File: src/rtl/pmem_arbiter.sv
// Purpose : shares one physical-memory port between the I-cache (read-only) and the D-cache (read/write).
// Latency : request seen at edge N drives the pmem strobe from cycle N+1; resp is returned combinationally with pmem_resp.
// Backpr. : requesters hold their request until resp; a loser waits, at most one transaction with DCACHE_PRIORITY=0.
//
// Ports:
//   clk, rst_n                      - clock (rising edge), asynchronous active-low reset
//   icache_pmem_*                   - I-cache line read request/address, rdata/resp back
//   dcache_pmem_*                   - D-cache line read/write request/address/wdata, rdata/resp back
//   pmem_read/write/address/wdata   - physical memory strobes, driven only from latched state
//   pmem_rdata, pmem_resp           - physical memory read line and one-cycle completion
module pmem_arbiter #(
    parameter bit DCACHE_PRIORITY = 1'b1
) (
    input  logic         clk,
    input  logic         rst_n,

    input  logic         icache_pmem_read,
    input  logic [15:0]  icache_pmem_address,
    output logic [127:0] icache_pmem_rdata,
    output logic         icache_pmem_resp,

    input  logic         dcache_pmem_read,
    input  logic         dcache_pmem_write,
    input  logic [15:0]  dcache_pmem_address,
    input  logic [127:0] dcache_pmem_wdata,
    output logic [127:0] dcache_pmem_rdata,
    output logic         dcache_pmem_resp,

    output logic         pmem_read,
    output logic         pmem_write,
    output logic [15:0]  pmem_address,
    output logic [127:0] pmem_wdata,
    input  logic [127:0] pmem_rdata,
    input  logic         pmem_resp
);

    typedef enum logic [1:0] {
        S_IDLE    = 2'd0,
        S_GRANT_I = 2'd1,
        S_GRANT_D = 2'd2
    } state_t;

    localparam logic GRANT_IS_I = 1'b0;
    localparam logic GRANT_IS_D = 1'b1;

    state_t        state_q, state_d;
    logic          last_grant_q, last_grant_d;
    logic [15:0]   addr_q, addr_d;
    logic [127:0]  wdata_q, wdata_d;
    // The latched op doubles as the pmem strobes: both are cleared whenever
    // the arbiter drops back to IDLE, so they are registered outputs.
    logic          rd_q, rd_d;
    logic          wr_q, wr_d;

    logic          ireq;
    logic          dreq;
    logic          pick_d;

    assign ireq = icache_pmem_read;
    assign dreq = dcache_pmem_read | dcache_pmem_write;

    // Winner in IDLE: a lone requester always wins; on a tie D wins under
    // priority mode, otherwise the side that was not served last wins.
    assign pick_d = dreq & (~ireq | DCACHE_PRIORITY | (last_grant_q == GRANT_IS_I));

    always_comb begin
        state_d      = state_q;
        last_grant_d = last_grant_q;
        addr_d       = addr_q;
        wdata_d      = wdata_q;
        rd_d         = rd_q;
        wr_d         = wr_q;

        case (state_q)
            S_IDLE: begin
                if (ireq || dreq) begin
                    if (pick_d) begin
                        state_d = S_GRANT_D;
                        addr_d  = dcache_pmem_address & 16'hFFF0;
                        wdata_d = dcache_pmem_wdata;
                        // Read and write together is a write-back.
                        wr_d    = dcache_pmem_write;
                        rd_d    = ~dcache_pmem_write;
                    end else begin
                        state_d = S_GRANT_I;
                        addr_d  = icache_pmem_address & 16'hFFF0;
                        wdata_d = '0;
                        wr_d    = 1'b0;
                        rd_d    = 1'b1;
                    end
                end
            end

            S_GRANT_I: begin
                if (pmem_resp) begin
                    last_grant_d = GRANT_IS_I;
                    // Hand straight over to a waiting D-cache; the I-cache's
                    // own request is still high this cycle and must be ignored.
                    if (dreq) begin
                        state_d = S_GRANT_D;
                        addr_d  = dcache_pmem_address & 16'hFFF0;
                        wdata_d = dcache_pmem_wdata;
                        wr_d    = dcache_pmem_write;
                        rd_d    = ~dcache_pmem_write;
                    end else begin
                        state_d = S_IDLE;
                        rd_d    = 1'b0;
                        wr_d    = 1'b0;
                    end
                end
            end

            S_GRANT_D: begin
                if (pmem_resp) begin
                    last_grant_d = GRANT_IS_D;
                    if (ireq) begin
                        state_d = S_GRANT_I;
                        addr_d  = icache_pmem_address & 16'hFFF0;
                        wdata_d = '0;
                        wr_d    = 1'b0;
                        rd_d    = 1'b1;
                    end else begin
                        state_d = S_IDLE;
                        rd_d    = 1'b0;
                        wr_d    = 1'b0;
                    end
                end
            end

            default: begin
                state_d = S_IDLE;
                rd_d    = 1'b0;
                wr_d    = 1'b0;
            end
        endcase
    end

    always_ff @(posedge clk or negedge rst_n) begin
        if (!rst_n) begin
            state_q      <= S_IDLE;
            last_grant_q <= GRANT_IS_D;
            addr_q       <= '0;
            wdata_q      <= '0;
            rd_q         <= 1'b0;
            wr_q         <= 1'b0;
        end else begin
            state_q      <= state_d;
            last_grant_q <= last_grant_d;
            addr_q       <= addr_d;
            wdata_q      <= wdata_d;
            rd_q         <= rd_d;
            wr_q         <= wr_d;
        end
    end

    assign pmem_read    = rd_q;
    assign pmem_write   = wr_q;
    assign pmem_address = addr_q;
    assign pmem_wdata   = wdata_q;

    // A pmem_resp seen in IDLE (e.g. stale after a reset) is dropped here.
    assign icache_pmem_resp  = (state_q == S_GRANT_I) & pmem_resp;
    assign dcache_pmem_resp  = (state_q == S_GRANT_D) & pmem_resp;

    assign icache_pmem_rdata = pmem_rdata;
    assign dcache_pmem_rdata = pmem_rdata;

endmodule

File: config.mk
export PLATFORM = asap7
export DESIGN_NAME = pmem_arbiter
export DESIGN_NICKNAME = d
export VERILOG_FILES = /design/src/rtl/pmem_arbiter.sv
export SDC_FILE = /design/constraint.sdc
export NUM_CORES = 1
export LEC_CHECK = 0
export CORE_AREA = 0.5 0.5 23.4 23.6
export CORNER = WC
export CTS_CLUSTER_DIAMETER = 25
export DETAILED_ROUTE_END_ITERATION = 10
export DIE_AREA = 0 0 23.9 24.1
export DONT_BUFFER_PORTS = 1
export GPL_TIMING_DRIVEN = 1
export PLACE_DENSITY_LB_ADDON = 0.08
export RECOVER_POWER = 50
export SYNTH_ARGS = -nofsm -noshare
export SYNTH_HDL_FRONTEND = slang
export SYNTH_SLANG_ARGS = --single-unit
File: constraint.sdc
# times in ps, capacitances in fF
create_clock -name clk -period 524 [get_ports clk]
set_clock_uncertainty 20 [all_clocks]
set_input_delay 26.2 -clock clk [delete_from_list [all_inputs] [get_ports clk]]
set_output_delay 26.2 -clock clk [all_outputs]
set_load 1 [all_outputs]
# [After elaboration in Yosys (flattened, before gate mapping)]
# Cells that the tools add are included.
[word_totals] reg_bits=148 latchBits=0 mem_bits_rw=0 rom_bits=0 inputBits=294 output_inout_bits=404 elab_cells=54 mem_count=0
[classes] addsub=0 n_mul=0 div=0 magnitude_cmp=0 eq_ne=7 n_shift=0 muxes=33 bitwise_logic=4 reduce_logical=5
[ops] operator="$mux W128" n=6
[ops] operator="$pmux W128 S3" n=1
[ops] operator="$mux W16" n=6
[ops] operator="$pmux W16 S3" n=1
[ops] operator="$mux W1" n=11
[ops] operator="$mux W2" n=5
[ops] operator="$ne A2 B2 Y1 const B" n=5
[ops] operator="$pmux W1 S3" n=2
[ops] operator="$pmux W2 S3" n=1
[ops] operator="$reduce_and A6 Y1" n=1
[ops] operator="$reduce_and A3 Y1" n=1
[ops] operator="$reduce_bool A3 Y1" n=1
[ops] operator="$and A1 B1 Y1" n=2
[ops] operator="$eq A2 B1 Y1 const B" n=1
[ops] operator="$eq A2 B2 Y1 const B" n=1
[ops] operator="$logic_not A2 Y1" n=1
[ops] operator="$logic_or A1 B1 Y1" n=1
[ops] operator="$not A1 Y1" n=1
[ops] operator="$or A1 B1 Y1" n=1

# [Logic depth before layout (Yosys ltp)]
# Gate-level depths: netlist of the first run.
[logic_depth] ltp_word=4 mapped_depth=7 ltp_nobuf=4

# [Least setup slack after synthesis of the first run]
# Ideal clock, no wire load.
[synth_path] kind="reg2reg" from="register state_q[1]" to="register wdata_q[0], in the netlist pmem_wdata[0]" setup_time_ps=34.3 arrival_time_ps=392.1 path_slack_ps=77.6 stages_incl_launch_ff=6 cell_sequence="DFFASRHQNx1 -> OA211x2 -> AOI221x1 -> BUFx2 -> BUFx2 -> AO22x2"
[synth_between] elab_chain_len=3 word_cells_on_any_way=11 cone_classes="eq/ne: 7; mux: 1; reduce/logical: 3"
[synth_lines] element="from (decl)" line="46" text="state_t state_q, state_d;"
[synth_lines] element="from (signal assigned)" line="147" text="state_q <= state_d;"
[synth_lines] element="$eq A2 B1 Y1 (tied with other cells)" line="74" text="case (state_q)"
[synth_lines] element="$ne A2 B2 Y1 (no line) / $reduce_bool A3 Y1 (equally long branches)"
[synth_lines] element="$reduce_and A6 Y1 (no line)"
[synth_lines] element="to (signal assigned)" line="150" text="wdata_q <= wdata_d;"
[synth_lines] element="to (decl)" line="49" text="logic [127:0] wdata_q, wdata_d;"
# Parallel ways exist; a longest one is shown, timed or not.
# A chain may end at the register's enable or synchronous reset.

# [Final worst setup path of the first run]
[layout_path] from="register state_q[0]" to="register wdata_q[28], in the netlist pmem_wdata[28]"
# The elaborated chain is that of the path after synthesis.

==> results of run 1 <==
per-stage QoR:
stage	setup WS (ps)	area [sq um]	TNS (ps)	util (%)	hold WS [ps]
after CTS	26.0	121	0	23.1	-93.6
after global placement	42.7	101	0	19.3	-18.5
after floorplan	77.6	117	0	-	-22.0
final	16.8	136	0	26.0	-82.1
after detailed placement	34.4	101	0	19.3	-18.5
after global routing	-1.28	136	-1.28	26.0	-88.6
power by group:
group / internal, W / switching [W] / leakage [nW]
logic: 0.000225 / 0.000261 / 774
clock network: 0.000207 / 0.000115 / 146
registers: 0.000377 / 0.0000300 / 312
total: 0.000809 / 0.000406 / 1230
state kept, by name, summed over array words and instances (netlist names):
register / count
pmem_address: 12
pmem_write: 1
pmem_read: 1
pmem_wdata: 128
state_q: 2
routing by layer:
metal	share of wire [%]	vias to the layer above
M3	37	559
M6	3.3	6
M7	0	-
M5	9.4	187
M4	18	440
M1	-	2654
M2	32	3984
cell families after synthesis:
group                    after synthesis  synth area share [%]
buffers and inverters                454                  26.0
adder cells (fa/ha/maj)                1                 0.119
flip-flops                           144                  49.4
AND/OR/NAND/NOR                       48                  3.81
other                                  2                0.0791
AO/OA/AOI/OAI                        153                  20.7
cell type report:
cell class	count	share of cell area, %
flip-flops and latches	144	40.1
tie cells	148	4.75
inverters	159	5.10
repair buffers	396	21.4
clock inverters	7	0.439
well taps	170	3.64
multi-input cells	202	20.0
clock buffers	25	4.72
timing repair:
| item | 4_1_cts | 5_1_grt |
|---|---|---|
| endpoints found under the hold margin | 288 | 187 |
| endpoints found under the setup margin | 0 | 23 |
| hold buffers | 175 | 210 |
cell usage in the layout (no fill, tap or decap), drive strengths merged:
master	instances
BUF	421
INV	166
DFFASRHQN	144
TIEHI	144
AO22	128
OR2	14
AND2	13
NAND2	12
AO31	12
AND3	5
TIELO	4
OA211	3
NOR2	3
AO21	3
OAI21	2
AOI21	2
OA31	1
AOI221	1
MAJ	1
AO221	1
OR4	1
how the worst max path moves through the flow:
stage | startpoint | slack, ps | to
2_1_floorplan | state_q[1]$_DFFE_PN0P_ | 78 | pmem_wdata[0]$_DFFE_PN0P_
3_3_place_gp | state_q[0]$_DFFE_PN0P_ | 43 | pmem_address[7]$_DFFE_PN0P_
3_5_place_dp | state_q[0]$_DFFE_PN0P_ | 34 | pmem_address[7]$_DFFE_PN0P_
4_1_cts | state_q[0]$_DFFE_PN0P_ | 26 | pmem_address[8]$_DFFE_PN0P_
5_1_grt | state_q[0]$_DFFE_PN0P_ | -1 | pmem_wdata[101]$_DFFE_PN0P_
6_report | state_q[0]$_DFFE_PN0P_ | 17 | pmem_wdata[28]$_DFFE_PN0P_
==> flow_summary.yaml, run 1 <==
finish:
  multi_input_area_sq_um: 27.2
  syn2layout_area_growth_pct: 23.3
  fill_cells: 2291
  final-seq-area_sq_um: 54.6
  fin_cells: 1251
  nets: 1362
  drive_gt1_share_pct: 53.8
  diodes: 0
cts:
  tritoncts: "built"
  cts_setup_buffers: 0
  cts_sinks: 144
  cts.path.max_buffers: 2
  path_clk_slew_ps: 19
  cts_buffers: 17
  root_buffer: "BUFx8"
  cts-htree-levels: 4
  worstSkewPairLatency_ps: 118
critical_path:
  start_kind: "register"
  crit_slowest_cell: "DFFASRHQNx1"
  cp_cell_sequence: "OA31x2, AOI221x1, BUFx6f, AO22x2, BUFx2"
  cp_max_fo: 90
  reg2reg_slack_ps: 17
  arrival_ps: 571
  crit_family: "compound AO/OA/AOI/OAI gates"
  crit_buf_inv: 2
  cpPeakStageDelay_ps: 118
  worst-setup-path-type: "reg -> reg"
  required_ps: 588
  cp.depth: 5
  reg2reg_from: "state_q[0]$_DFFE_PN0P_"
  cp-end-kind: "register"
  ff2ff_path_depth: 5
  reg2reg_to: "pmem_wdata[28]$_DFFE_PN0P_"
detailed_routing:
  drt_iter0_drc: 132
  drt_pre_antenna_iters: 4
  post_drt_wl_per_cell_microns: 2.36
  m2Wirelength_microns: 948
  m4_length_microns: 523
  vias: 7830
  ant_nets: 0
  vias_per_cell: 6.26
  route.detailed.drc: 0
  wirelength_mm: 2.95
  wl_m3_mm: 1.10
logic_synthesis:
  ys_ff_latch: 144
  synth.top_cells.by_count: "BUFx2 (280), INVx1 (159), DFFASRHQNx1 (144)"
  post-synth-top-area-fraction_pct: 49.4
  postSynthAreaPerCell_sq_um: 0.138
  netlist_top_cells_area: "DFFASRHQNx1 (49%), BUFx2 (18%), AO22x2 (15%), INVx1 (6.3%), AO31x2 (2.5%)"
  async_flop_share_pct: 100
  ys.flop_type: "DFFASRHQNx1"
  synthesis.area_sq_um: 111
  synth_most_common_cell: "BUFx2"
  yosys_warnings: 1
  ys_types: 24
  synthCells: 802
  yosys.area.top_type: "DFFASRHQNx1"
  synth_seq_area_share_pct: 49.4
sta:
  tightest_slew_ps: 388
  fmax_mhz: 1970
  drv_slew: 103
  relSlewSlack_pct: -21.3
  setup_violations: 0
  fin_crit_ps: 507
  hold_viol: 143
  hold-worst-slack_ps: -82.1
  fin_crit_sh_pct: 96.8
worst_hold_path:
  hold_path_end: "pmem_wdata[109]$_DFFE_PN0P_"
  worstHoldPathCells: 2
  hp-class: "in -> reg"
  worstHoldStart: "dcache_pmem_wdata[109]"
run_status:
  outcome: "finished with violations"
  violations: "hold timing, slew limit"
floorplan:
  start_util_pct: 21.1
  io_pins: 698
  die_h_microns: 24.1
  die_width_microns: 23.9
  rows: 85
  dieArea_sq_um: 576
  fp.coreArea_sq_um: 524
placed_design:
  place_hpwl_mm: 1.99
  io_buffers: 0
  dp_cells: 832
  gp_congestion: 0.554
power:
  ir_drop_uv: 2790
  power_w: 0.00122
  powerDensity_mw_per_mm2: 8920
  p_leak_nw: 1230
job:
  drv_cap: 0
global_routing:
  track_usage_pct: 5.78
  grt_use_m2_pct: 10.8
  overflow: 0
  grt_pass1_wl_mm: 3.98
  grt_most_used_layer: "M2"
  grt_max_degree: 145
  globalRoutem4Util_pct: 5.30
  use_m3_pct: 8.71
  grt_pass1_vias: 6544
Power figures use the tool's default switching activity.
==> run 2, diff against run 1 <==
--- a/config.mk
+++ b/config.mk
@@ -5,14 +5,14 @@
 export SDC_FILE = /design/constraint.sdc
 export NUM_CORES = 1
 export LEC_CHECK = 0
-export CORE_AREA = 0.5 0.5 23.4 23.6
+export CORE_AREA = 1.5 1.5 22.5 22.7
 export CORNER = WC
 export CTS_CLUSTER_DIAMETER = 25
 export DETAILED_ROUTE_END_ITERATION = 10
-export DIE_AREA = 0 0 23.9 24.1
+export DIE_AREA = 0 0 24 24.2
 export DONT_BUFFER_PORTS = 1
 export GPL_TIMING_DRIVEN = 1
-export PLACE_DENSITY_LB_ADDON = 0.08
+export PLACE_DENSITY_LB_ADDON = 0.25
 export RECOVER_POWER = 50
 export SYNTH_ARGS = -nofsm -noshare
 export SYNTH_HDL_FRONTEND = slang
==> flow_summary.yaml, run 2 (synthesis results as in run 1) <==
run_status:
  outcome: "finished with violations"
  violations: "hold timing, slew limit"
critical_path:
  crit_slowest_cell: "DFFASRHQNx1"
  crit_start: "state_q[0]$_DFFE_PN0P_"
  cp-end-kind: "register"
  cp_cell_sequence: "OA31x2, AOI221x1, BUFx6f, BUFx3, AO22x2, BUFx2"
  ff2ff_path_depth: 6
  reg2reg_from: "state_q[0]$_DFFE_PN0P_"
  start_kind: "register"
  reg2reg_to: "pmem_wdata[77]$_DFFE_PN0P_"
  arrival_ps: 570
  cp_max_fo: 38
  cpPeakStageDelay_ps: 111
  required_ps: 602
  reg2reg_slack_ps: 32
  worst-setup-path-type: "reg -> reg"
cts:
  cts_sinks: 144
  cts-htree-levels: 4
  worstSkewPairLatency_ps: 130
  path_clk_slew_ps: 23
  tritoncts: "built"
  cts.path.max_buffers: 2
  root_buffer: "BUFx4"
  cts_buffers: 17
detailed_routing:
  route.detailed.drc: 0
  post_drt_wl_per_cell_microns: 2.64
  vias: 7993
  drt_iter0_drc: 112
  m2Wirelength_microns: 998
  m4_length_microns: 670
  wirelength_mm: 3.27
  vias_per_cell: 6.45
  ant_nets: 0
  wl_m3_mm: 1.10
  drt_pre_antenna_iters: 4
power:
  p_leak_nw: 1220
  powerDensity_mw_per_mm2: 8860
  ir_drop_uv: 2950
global_routing:
  grt_pass1_vias: 6443
  grt_max_degree: 145
  track_usage_pct: 6.12
  overflow: 0
  grt_pass1_wl_mm: 4.26
finish:
  syn2layout_area_growth_pct: 21.4
  drive_gt1_share_pct: 54.0
  diodes: 0
  final_common_cell: "BUFx2"
  fill_cells: 1923
  multi_input_area_sq_um: 27.2
  nets: 1368
  largest_reg_flops: 128
  final-seq-area_sq_um: 54.6
  finish.instance_area_sq_um: 134
  final_cell_mix: "BUFx2 (395), INVx1 (159), DFFASRHQNx1 (144), TIEHIx1 (144), AO22x2 (110)"
floorplan:
  rows: 78
  die_h_microns: 24.2
  dieArea_sq_um: 581
  fp.coreArea_sq_um: 441
  io_pins: 698
  start_util_pct: 25.1
  die_width_microns: 24
worst_hold_path:
  hold_path_end: "pmem_address[15]$_DFFE_PN0P_"
  worstHoldStart: "icache_pmem_address[15]"
  hp-class: "in -> reg"
  worstHoldPathCells: 3
placed_design:
  place_hpwl_mm: 2.28
  place_area_sq_um: 101
  io_buffers: 0
  gp_congestion: 0.534
sta:
  hold-worst-slack_ps: -96.9
  hold_viol: 144
  fmax_mhz: 2030
  drv_slew: 112
  setup_violations: 0
  setup-tns-final_ps: 0
  tightest_slew_ps: 415
  grt_setup_unrepaired: "no"
  fin_crit_sh_pct: 93.9
  fin_crit_ps: 492
  relSlewSlack_pct: -29.7
job:
  drv_cap: 0
run 2: final cells by class:
type	count	area share, %
Tap cell	156	3.39
Multi-Input combinational cell	202	20.3
Tie cell	148	4.82
Timing Repair Buffer	402	22.1
Clock buffer	22	3.05
Sequential cell	144	40.7
Clock inverter	7	0.489
Inverter	159	5.18
run 2: how the worst max path moves through the flow:
| stage | to | slack [ps] | cells past startpoint |
|---|---|---|---|
| floorplan | pmem_wdata[0]$_DFFE_PN0P_ | 78 | 5 |
| finish | pmem_wdata[77]$_DFFE_PN0P_ | 32 | 6 |
| CTS | pmem_address[7]$_DFFE_PN0P_ | 52 | 7 |
| global placement | pmem_wdata[105]$_DFFE_PN0P_ | 64 | 5 |
| detailed placement | pmem_wdata[89]$_DFFE_PN0P_ | 64 | 5 |
| global route | pmem_wdata[77]$_DFFE_PN0P_ | 14 | 6 |
run 2: power breakdown:
part | total [W] | switching [W] | internal [W]
clock network | 0.000234 | 0.000102 | 0.000132
logic | 0.000549 | 0.000279 | 0.000269
registers | 0.000406 | 0.0000291 | 0.000377
total | 0.00119 | 0.000410 | 0.000777
run 2: stage by stage:
stage / instances / util, % / setup slack, ps / total power [W]
after CTS: 1029 / 27.0 / 52.5 / 0.00112
after detailed placement: 827 / 23.0 / 64.1 / 0.000842
after global placement: 827 / 23.0 / 64.1 / 0.000843
after floorplan: 948 / - / 77.6 / 0.000811
after global routing: 1240 / 30.4 / 14.2 / 0.00125
final: 1240 / 30.4 / 31.8 / 0.00119
run 2: worst max-delay path: cells and delay by family (launching register included):
family                 cells  cell delay (ps)
AOI/OAI and AO/OA          3              150
buffers and inverters      3              162
DFF                        1              111
run 2: routing by layer:
metal / track usage, % / vias up / share of wire, %
M2: 11.1 / 4045 / 30
M3: 7.91 / 654 / 34
M7: 0.0193 / - / 0.061
M1: - / 2663 / -
M4: 6.74 / 410 / 20
M6: 2.91 / 20 / 4.5
M5: 3.84 / 201 / 11
run 2: repair_timing:
item / CTS / global route
setup buffers: 0 / 0
hold buffers: 173 / 209
hold endpoints to repair: 288 / 178
==> run 3, diff against run 2 <==
--- a/config.mk
+++ b/config.mk
@@ -12,8 +12,10 @@
 export DIE_AREA = 0 0 24 24.2
 export DONT_BUFFER_PORTS = 1
 export GPL_TIMING_DRIVEN = 1
+export MAX_ROUTING_LAYER = M5
 export PLACE_DENSITY_LB_ADDON = 0.25
 export RECOVER_POWER = 50
+export SLEW_MARGIN = 20
 export SYNTH_ARGS = -nofsm -noshare
 export SYNTH_HDL_FRONTEND = slang
 export SYNTH_SLANG_ARGS = --single-unit
==> flow_summary.yaml, run 3 (synthesis results as in run 1) <==
run_status:
  outcome: "finished with violations"
  violations: "hold timing, slew limit"
critical_path:
  cp_cell_sequence: "OA31x2, AOI221x1, BUFx6f, BUFx5, AO22x2, BUFx2"
  start_kind: "register"
  crit_buf_inv: 3
  reg2reg_from: "state_q[0]$_DFFE_PN0P_"
  required_ps: 606
  cp-end-kind: "register"
  cp_max_fo: 42
  ff2ff_path_depth: 6
  cp.depth: 6
  reg2reg_to: "pmem_wdata[6]$_DFFE_PN0P_"
  cpPeakStageDelay_ps: 111
  reg2reg_slack_ps: 47
  worst-setup-path-type: "reg -> reg"
  crit_family: "compound AO/OA/AOI/OAI gates"
  crit_slowest_cell: "DFFASRHQNx1"
  arrival_ps: 559
finish:
  largest_reg_flops: 128
  nets: 1365
  fin_cells: 1240
  fin_util_pct: 30.4
  diodes: 0
  fill_cells: 1912
  syn2layout_area_growth_pct: 21.5
  final_cell_mix: "BUFx2 (395), INVx1 (159), DFFASRHQNx1 (144), TIEHIx1 (144), AO22x2 (110)"
  final_common_cell: "BUFx2"
  drive_gt1_share_pct: 54.0
worst_hold_path:
  worstHoldStart: "dcache_pmem_wdata[31]"
  hp-class: "in -> reg"
  worstHoldPathCells: 2
  hold_path_end: "pmem_wdata[31]$_DFFE_PN0P_"
detailed_routing:
  route.detailed.drc: 0
  wirelength_mm: 3.26
  drt_iter0_drc: 181
  ant_nets: 0
  vias_per_cell: 6.32
  vias: 7838
  drt_pre_antenna_iters: 4
  post_drt_wl_per_cell_microns: 2.63
placed_design:
  place_hpwl_mm: 2.27
  gp_congestion: 0.585
  dp_cells: 826
  io_buffers: 0
floorplan:
  rows: 78
  die_h_microns: 24.2
  start_util_pct: 25.1
  dieArea_sq_um: 581
  fp.coreArea_sq_um: 441
  io_pins: 698
  die_width_microns: 24
sta:
  fin_crit_ps: 477
  drv_slew: 108
  tightest_slew_ps: 390
  setup_violations: 0
  hold_viol: 144
  relSlewSlack_pct: -21.9
  fmax_mhz: 2100
  hold-worst-slack_ps: -102
  fin_crit_sh_pct: 91.0
  setup-tns-final_ps: 0
  grt_setup_unrepaired: "no"
power:
  p_leak_nw: 1210
  ir_drop_uv: 2650
  powerDensity_mw_per_mm2: 8770
cts:
  cts-htree-levels: 4
  cts.path.max_buffers: 2
  tritoncts: "built"
  worstSkewPairLatency_ps: 131
  root_buffer: "BUFx4"
  cts_buffers: 17
  path_clk_slew_ps: 24
  cts_sinks: 144
global_routing:
  grt_pass1_vias: 6499
  grt_pass1_wl_mm: 4.27
  overflow: 0
  track_usage_pct: 8.00
  grt_max_degree: 145
job:
  drv_cap: 0
==> run 3: cell types whose count changed in the layout (fill, tap and decap cells not counted), sizes merged <==
cell,previous run,this run
BUF,424,425
INV,166,165
==> run 3: how the worst max path moves through the flow <==
stage | to | start | slack (ps)
2_1_floorplan | pmem_wdata[0]$_DFFE_PN0P_ | state_q[1]$_DFFE_PN0P_ | 78
3_3_place_gp | pmem_wdata[124]$_DFFE_PN0P_ | state_q[0]$_DFFE_PN0P_ | 61
3_5_place_dp | pmem_wdata[84]$_DFFE_PN0P_ | state_q[0]$_DFFE_PN0P_ | 61
4_1_cts | pmem_wdata[124]$_DFFE_PN0P_ | state_q[0]$_DFFE_PN0P_ | 51
5_1_grt | pmem_wdata[16]$_DFFE_PN0P_ | state_q[0]$_DFFE_PN0P_ | 23
6_report | pmem_wdata[6]$_DFFE_PN0P_ | state_q[0]$_DFFE_PN0P_ | 47
==> run 3: layout make-up <==
type / instances / area, sq um / share of cell area [%]
Clock buffer: 26 / 4.55 / 3.39
Clock inverter: 6 / 0.539 / 0.402
Inverter: 159 / 6.95 / 5.18
Multi-Input combinational cell: 202 / 27.2 / 20.2
Sequential cell: 144 / 54.6 / 40.6
Tap cell: 156 / 4.55 / 3.39
Tie cell: 148 / 6.47 / 4.82
Timing Repair Buffer: 399 / 29.5 / 21.9
==> run 3: what timing repair did <==
| item | 4_1_cts | 5_1_grt |
|---|---|---|
| hold endpoints to repair | 288 | 182 |
| hold buffers | 173 | 207 |
| setup buffers | 0 | 0 |
==> run 3: routing by layer <==
metal	wire [microns]	GRT usage, %	share of wire (%)
M7	0	-	0
M3	1080	7.77	33
M4	754	7.80	23
M2	1050	11.8	32
M6	0	-	0
M5	376	4.25	12
==> run 3: where the power goes <==
| part | leakage, nW | internal [W] | total (W) | switching [W] |
|---|---|---|---|---|
| clock | 100 | 0.000143 | 0.000244 | 0.000101 |
| sequential | 312 | 0.000376 | 0.000406 | 0.0000296 |
| combinational | 797 | 0.000254 | 0.000527 | 0.000273 |
| total | 1210 | 0.000773 | 0.00118 | 0.000403 |
==> run 3: per-stage QoR <==
step	total power, W	setup slack (ps)	area (sq um)	hold WS, ps
2_1_floorplan	0.000811	77.6	117	-22.0
3_3_place_gp	0.000842	61.2	101	-17.3
3_5_place_dp	0.000842	60.8	101	-17.2
4_1_cts	0.00113	51.0	119	-111
5_1_grt	0.00124	23.3	134	-120
6_report	0.00118	47.1	134	-102
